<file path="src/rtl/noc_output_switch.sv">
// Output-port switch for a NoC router: wormhole arbitration across input ports
// into a single output FIFO, with per-VC downstream flow control.
module noc_output_switch #(
  parameter int PORTS      = 5,
  parameter int CHANNELS   = 2,
  parameter int DATA_WIDTH = 64,
  parameter int DEPTH      = 4
) (
  input  logic                          noc_clk,
  input  logic                          noc_rst_n,
  input  logic [PORTS*CHANNELS-1:0]     in_valid,
  input  logic [PORTS*DATA_WIDTH-1:0]   in_flit,
  input  logic [PORTS-1:0]              in_head,
  input  logic [PORTS-1:0]              in_tail,
  output logic [PORTS-1:0]              in_ready,
  output logic [CHANNELS-1:0]           out_valid,
  output logic [DATA_WIDTH-1:0]         out_flit,
  output logic                          out_head,
  output logic                          out_tail,
  input  logic [CHANNELS-1:0]           out_vc_ready,
  output logic [PORTS-1:0]              grant,
  output logic [$clog2(DEPTH+1)-1:0]    count
);

  localparam int PW    = $clog2(PORTS);
  localparam int PTR_W = $clog2(DEPTH);
  localparam int CNT_W = $clog2(DEPTH+1);

  typedef enum logic {IDLE, LOCKED} state_t;

  state_t                r_state;
  logic [PW-1:0]         r_owner;
  logic [PW-1:0]         r_rr_ptr;
  logic [PTR_W-1:0]      r_wr_ptr;
  logic [PTR_W-1:0]      r_rd_ptr;
  logic [CNT_W-1:0]      r_count;
  logic [CHANNELS-1:0]   r_mem_vc   [DEPTH];
  logic                  r_mem_head [DEPTH];
  logic                  r_mem_tail [DEPTH];
  logic [DATA_WIDTH-1:0] r_mem_flit [DEPTH];

  logic [PORTS-1:0]      w_port_req;
  logic [PW-1:0]         w_sel;
  logic                  w_any;
  logic [PW:0]           w_idx;
  logic [PORTS-1:0]      w_grant;
  logic                  w_full;
  logic                  w_empty;
  logic [CHANNELS-1:0]   w_sel_valid;
  logic [CHANNELS-1:0]   w_vc;
  logic [DATA_WIDTH-1:0] w_sel_flit;
  logic                  w_sel_head;
  logic                  w_sel_tail;
  logic                  w_push;
  logic                  w_pop;
  logic [PW-1:0]         w_rr_next;

  always_comb begin
    for (int p = 0; p < PORTS; p++) begin
      w_port_req[p] = |in_valid[p*CHANNELS +: CHANNELS];
    end
  end

  // IDLE re-arbitrates every cycle among head flits starting at r_rr_ptr;
  // LOCKED pins the grant to the owner until its tail goes through.
  always_comb begin
    w_sel = '0;
    w_any = 1'b0;
    w_idx = '0;
    if (r_state == LOCKED) begin
      w_sel = r_owner;
      w_any = 1'b1;
    end else begin
      for (int i = 0; i < PORTS; i++) begin
        w_idx = {1'b0, r_rr_ptr} + (PW+1)'(i);
        if (w_idx >= (PW+1)'(PORTS)) w_idx = w_idx - (PW+1)'(PORTS);
        if (!w_any && w_port_req[w_idx[PW-1:0]] && in_head[w_idx[PW-1:0]]) begin
          w_any = 1'b1;
          w_sel = w_idx[PW-1:0];
        end
      end
    end
  end

  assign w_grant     = w_any ? (PORTS'(1) << w_sel) : '0;
  assign w_full      = (r_count == CNT_W'(DEPTH));
  assign w_empty     = (r_count == '0);
  assign w_sel_valid = in_valid[w_sel*CHANNELS +: CHANNELS];
  assign w_vc        = w_sel_valid & (~w_sel_valid + CHANNELS'(1));
  assign w_sel_flit  = in_flit[w_sel*DATA_WIDTH +: DATA_WIDTH];
  assign w_sel_head  = in_head[w_sel];
  assign w_sel_tail  = in_tail[w_sel];
  assign w_push      = w_any && !w_full && (|w_sel_valid);
  assign w_rr_next   = (w_sel == PW'(PORTS-1)) ? '0 : w_sel + PW'(1);

  assign grant    = w_grant;
  assign in_ready = w_full ? '0 : w_grant;

  // Outputs are forced to zero when empty so stale storage never leaks out.
  assign out_valid = w_empty ? '0 : r_mem_vc[r_rd_ptr];
  assign out_flit  = w_empty ? '0 : r_mem_flit[r_rd_ptr];
  assign out_head  = !w_empty && r_mem_head[r_rd_ptr];
  assign out_tail  = !w_empty && r_mem_tail[r_rd_ptr];
  assign w_pop     = |(out_valid & out_vc_ready);
  assign count     = r_count;

  always_ff @(posedge noc_clk) begin
    if (!noc_rst_n) begin
      r_state  <= IDLE;
      r_owner  <= '0;
      r_rr_ptr <= '0;
    end else if (w_push) begin
      if (w_sel_tail) begin
        r_state  <= IDLE;
        r_rr_ptr <= w_rr_next;
      end else if (r_state == IDLE && w_sel_head) begin
        r_state <= LOCKED;
        r_owner <= w_sel;
      end
    end
  end

  always_ff @(posedge noc_clk) begin
    if (!noc_rst_n) begin
      r_wr_ptr <= '0;
      r_rd_ptr <= '0;
      r_count  <= '0;
    end else begin
      if (w_push) r_wr_ptr <= r_wr_ptr + PTR_W'(1);
      if (w_pop)  r_rd_ptr <= r_rd_ptr + PTR_W'(1);
      case ({w_push, w_pop})
        2'b10:   r_count <= r_count + CNT_W'(1);
        2'b01:   r_count <= r_count - CNT_W'(1);
        default: r_count <= r_count;
      endcase
    end
  end

  always_ff @(posedge noc_clk) begin
    if (w_push) begin
      r_mem_vc[r_wr_ptr]   <= w_vc;
      r_mem_head[r_wr_ptr] <= w_sel_head;
      r_mem_tail[r_wr_ptr] <= w_sel_tail;
      r_mem_flit[r_wr_ptr] <= w_sel_flit;
    end
  end

endmodule

</file>
<file path="config.mk">
export PLATFORM = asap7
export DESIGN_NAME = noc_output_switch
export DESIGN_NICKNAME = d
export VERILOG_FILES = /design/src/rtl/noc_output_switch.sv
export SDC_FILE = /design/constraint.sdc
export NUM_CORES = 1
export LEC_CHECK = 0
export BUFFER_PORTS_ARGS = -buffer_cell BUFx2_ASAP7_75t_R
export CORE_ASPECT_RATIO = 0.5
export CORE_MARGIN = 3
export CORE_UTILIZATION = 58
export CORNER = BC
export CTS_BUF_LIST = BUFx4_ASAP7_75t_R
export DETAILED_ROUTE_END_ITERATION = 6
export PLACE_DENSITY = 0.86
export SLEW_MARGIN = 0
export SYNTH_ARGS = -nofsm -noshare
export SYNTH_HDL_FRONTEND = slang
export SYNTH_SLANG_ARGS = --single-unit
</file>
<file path="constraint.sdc">
# times in ps, capacitances in fF
create_clock -name noc_clk -period 980 [get_ports noc_clk]
set_input_delay 294 -clock noc_clk [delete_from_list [all_inputs] [get_ports noc_clk]]
set_output_delay 294 -clock noc_clk [all_outputs]
set_load 1 [all_outputs]
</file>
==> results.toml, run 1 <==
[routing]
vias_per_cell = 8.21
drt_wl_total_um = 7640
drc = 0
wl_per_cell_um = 2.74
drtIter0Drc = 774
first_pass_iters = 5
vias = 22900
ant_nets = 0

[cts]
cts_resized = 0
postCtsSetupBuffers = 0
cts_max_level = 2
cts_tree = "built"
cts-root-buf = "BUFx4"
cts_buffer_depth = 3
postCtsHoldBufs = 0
clk_latency_ps = 73
path_clk_slew_ps = 14
cts_num_sinks = 288
numCtsBuffers = 46

[worst_setup_path]
crit_slowest_cell = "AND4x1"
cp_max_fo = 9
reg2reg_to = "r_mem_flit[2][28]"
end_kind = "primary output"
slowest_delay_ps = 48
rr_worst_depth = 16
crit_buf_inv = 2
crit_path_end = "in_ready[4]"
critPathKind = "in -> out"
crit_chain = "BUFx2, OA21x2, MAJx2, OR2x2, AO32x1, AOI211x1, AND4x1, AO221x1, OA21x2, AND3x1, AND2x2, BUFx2"
worstPathRequired_ps = 686
cp-start-kind = "input port"
crit_cells = 12
regToRegSetupSlack_ps = 222
crit_start = "in_head[3]"
worstPathArrival_ps = 607
crit_family = "compound AO/OA/AOI/OAI gates"
timing.rr.start = "r_rr_ptr[0]"

[synth]
synth-seq-cells = 288
seq_area_frac_synth = 0.314
syn_nets = 2674
syn-instance-count = 2330
syn_area_per_cell_um2 = 0.115
yosysWarningCount = 1
ys_types = 37
syn_area_um2 = 267

[grt]
grt_pass1_wl_um = 11200
grt_pass1_vias = 20400
grt_usage = 0.112
grt_max_degree = 134
gr-total-overflow = 0

[worst_hold_path]
hp-class = "reg -> reg"

[sta]
slew_violations = 0
tns_ps = 0
setup_violations = 0
rsz0062_at_grt = "false"
worst_pin_slew_ps = 292
max_freq_ghz = 1.11
period_minus_slack_ps = 901
fin_skew_ps = 5.11
fin_crit_sh = 0.919
maxSlewHeadroom = 0.0870
hold_violations = 0

[die]
core_area_um2 = 450
num_io_pins = 425
die_w_um = 36.4
num_rows = 55
start_util = 0.594
die-height_um = 21.2
die_area_um2 = 770

[final_layout]
drive_gt1_frac = 0.490
area_growth_pct = 10.9
mostFrequentLayoutCells = "BUFx2, OA21x2, INVx1"
antennaDiodeCount = 0
nets = 2956
final_common_cell = "BUFx2"

[run_status]
status = "completed"

[placement]
hpwlAfterDp_um = 5340
portBuffers = 424
routabilityCongestion = 0.574

[run]
maxCapViolCount = 0
synth_stat cells, drive strengths merged:
master,number,share of area
OA21,344,0.13
INV,294,0.048
AO21,292,0.096
DFFHQN,288,0.31
AND2,228,0.075
BUF,223,0.066
NAND2,161,0.053
OA211,150,0.065
AO221,75,0.041
OR3,75,0.025
AO32,67,0.029
AND3,36,0.012
AOI21,16,0.0070
AND4,13,0.0050
NOR2,10,0.0033
OAI21,10,0.0044
XNOR2,9,0.0054
OR2,8,0.0026
OR4,6,0.0023
AOI211,5,0.0033
AO22,3,0.0015
AOI221,3,0.0023
AOI22,3,0.0016
OR5,2,0.00087
AO211,1,0.00087
AO31,1,0.00087
AO33,1,0.00055
MAJ,1,0.00049
NAND3,1,0.00060
NOR3,1,0.00060
OA222,1,0.00065
OA22,1,0.00055
XOR2,1,0.00060
layer usage:
layer,global-route usage,wire (um),vias up
M1,-,-,8661
M2,0.230,2240,11600
M3,0.209,3390,2037
M4,0.0332,1040,541
M5,0.0835,962,2
M6,0,0,0
M7,0,0,-
layout make-up:
cell class,count,area [um^2]
clock buffers,75,7.65
clock inverters,8,0.467
fillers,2443,154
inverters,294,12.9
multi-input cells,1525,153
flip-flops and latches,288,84.0
well taps,138,4.02
repair buffers,457,34.1
sequential cells by signal, summed over array words and instances (netlist names), named ones only:
signal / count
count: 3
r_mem_flit: 256
r_mem_head: 4
r_mem_tail: 4
r_mem_vc: 8
r_owner: 3
r_rd_ptr: 2
r_rr_ptr: 3
r_state: 1
r_wr_ptr: 2
through the flow:
step	cell area (um^2)	util	std cells	hold slack, ps	setup slack (ps)
CTS	296	0.659	2785	36.6	84.6
global placement	288	0.641	2702	35.9	89.8
floorplan	267	-	2330	35.2	101
finish	296	0.659	2785	36.3	79.5
global route	296	0.659	2785	37.5	74.1
detailed placement	288	0.641	2702	36.3	84.9
how the worst min path moves through the flow:
stage                      to           start  depth (start not counted)  slack (ps)
5_1_grt        r_mem_vc[2][0]  r_mem_vc[2][0]                          1          37
3_5_place_dp   r_mem_vc[2][0]  r_mem_vc[2][0]                          1          36
2_1_floorplan  r_mem_vc[2][0]  r_mem_vc[2][0]                          1          35
6_report       r_mem_vc[2][0]  r_mem_vc[2][0]                          1          36
4_1_cts        r_mem_vc[2][0]  r_mem_vc[2][0]                          1          37
3_3_place_gp   r_mem_vc[2][0]  r_mem_vc[2][0]                          1          36
kinds of logic (layout without fill, tap and decap cells):
kind of cell             after synthesis  after routing  share of synthesized area
flip-flops                           288            288                      0.314
XOR/XNOR                              10             10                    0.00600
AND/OR/NAND/NOR                      541            541                      0.179
AO/OA/AOI/OAI                        973            973                      0.386
adder cells (fa/ha/maj)                1              1                   0.000491
buffers and inverters                517            834                      0.114
Power of run 1 is not shown: default switching activity piles up to over one toggle a cycle in this logic, so the estimate is an artifact.
==> inputs of run 2 (changes only) <==
- CORE_UTILIZATION: 58 -> 50
- PLACE_DENSITY: 0.86 -> 0.77
==> results.toml, run 2 (synthesis gave the netlist of run 1 again) <==
[run_status]
status = "completed"

[sta]
hold_violations = 0
fin_crit_sh = 0.913
tns_ps = 0
maxSlewHeadroom = 0.137
setup_violations = 0
slew_violations = 0
rsz0062_at_grt = "false"
worst_pin_slew_ps = 276
period_minus_slack_ps = 895
fin_skew_ps = 5.35
max_freq_ghz = 1.12

[cts]
path_clk_slew_ps = 14
cts_num_sinks = 288
cts-root-buf = "BUFx4"
postCtsSetupBuffers = 0
cts_tree = "built"
cts_resized = 0
clk_latency_ps = 73
postCtsHoldBufs = 0
cts_buffer_depth = 3
cts_max_level = 2
numCtsBuffers = 46

[grt]
grt_max_degree = 95
grt_usage = 0.101
grt_pass1_vias = 20100
grt_pass1_wl_um = 11200
gr-total-overflow = 0

[worst_setup_path]
cp-start-kind = "input port"
end_kind = "primary output"
critPathKind = "in -> out"
cp_max_fo = 9
worstPathArrival_ps = 601
crit_slowest_cell = "AND4x1"
slowest_delay_ps = 47
worstPathRequired_ps = 686
crit_chain = "BUFx2, OA21x2, MAJx2, OR2x2, AO32x1, AOI211x1, AND4x1, AO21x1, OR2x2, AND2x2, AND3x1, AND2x2, BUFx2"

[final_layout]
largest_reg_flops = 256
drive_gt1_frac = 0.489
top_regs = "r_mem_flit x256, r_mem_vc x8"
antennaDiodeCount = 0
top_register = "r_mem_flit"
area_growth_pct = 11.0
final_common_cell = "BUFx2"
mostFrequentLayoutCells = "BUFx2, OA21x2, INVx1"
nFillCells = 2932
nets = 2955

[routing]
wl_per_cell_um = 2.75
ant_nets = 0
wl_m2_um = 2400
wl_m3_um = 3420
wl_m4_um = 832
drc = 0
first_pass_iters = 4
drtIter0Drc = 616
vias = 22700
vias_per_cell = 8.14
drt_wl_total_um = 7680

[die]
core_area_um2 = 520
start_util = 0.514
num_io_pins = 425
die_w_um = 38.7
die-height_um = 22.3
die_area_um2 = 865
num_rows = 59

[run]
maxCapViolCount = 0

[placement]
routabilityCongestion = 0.564
hpwlAfterDp_um = 5350
portBuffers = 424

[worst_hold_path]
hp-class = "reg -> reg"
[run 2: cell types whose count changed in the layout (fill, tap and decap cells not counted)]
cell / before / now
INVx3: 0 / 2
BUFx4: 75 / 68
INVx2: 8 / 12
BUFx3: 28 / 24
BUFx16f: 0 / 1
BUFx6f: 5 / 7
[run 2: worst max-delay path: cells and delay by family]
family	cells	cell delay (ps)
AOI/OAI and AO/OA	4	104
adders and majority gates	1	23
buffers and inverters	2	30
and+or+nand+nor	6	144
[run 2: final cells by class]
| class | count | area [um^2] | share of cell area |
|---|---|---|---|
| multi-input combinational | 1525 | 153 | 0.517 |
| sequential | 288 | 84.0 | 0.283 |
| timing repair buffer | 456 | 34.4 | 0.116 |
| inverter | 294 | 12.9 | 0.0434 |
| clock buffer | 68 | 6.94 | 0.0234 |
| tap | 148 | 4.32 | 0.0146 |
| clock inverter | 14 | 0.846 | 0.00285 |
[run 2: routing by layer]
layer	part of all wire	up-vias	track usage
M1	-	8658	-
M2	0.31	11800	0.204
M3	0.45	1706	0.189
M4	0.11	547	0.0250
M5	0.13	2	0.0801
M6	0	0	0
M7	0	-	0
[run 2: worst paths after layout]
path	from	endpoint	slack [ps]	depth (start not counted)
max	in_head[3]	in_ready[0]	85	13
min	r_mem_vc[2][0]	r_mem_vc[2][0]	38	1
min reg2reg	r_mem_vc[2][0]	r_mem_vc[2][0]	38	1
max reg2reg	r_rr_ptr[0]	r_mem_flit[3][28]	273	16
[run 2: stage by stage]
| step | util | std cells | worst slack [ps] | instance area (um^2) | hold slack, ps |
|---|---|---|---|---|---|
| after floorplan | - | 2330 | 101 | 267 | 35.2 |
| after global placement | 0.554 | 2710 | 90.7 | 288 | 35.9 |
| after detailed placement | 0.554 | 2710 | 88.1 | 288 | 36.6 |
| after CTS | 0.569 | 2792 | 88.0 | 296 | 37.3 |
| after global routing | 0.570 | 2793 | 76.2 | 297 | 38.3 |
| final | 0.570 | 2793 | 85.0 | 297 | 37.8 |
Power of run 2 is left out for the same reason.
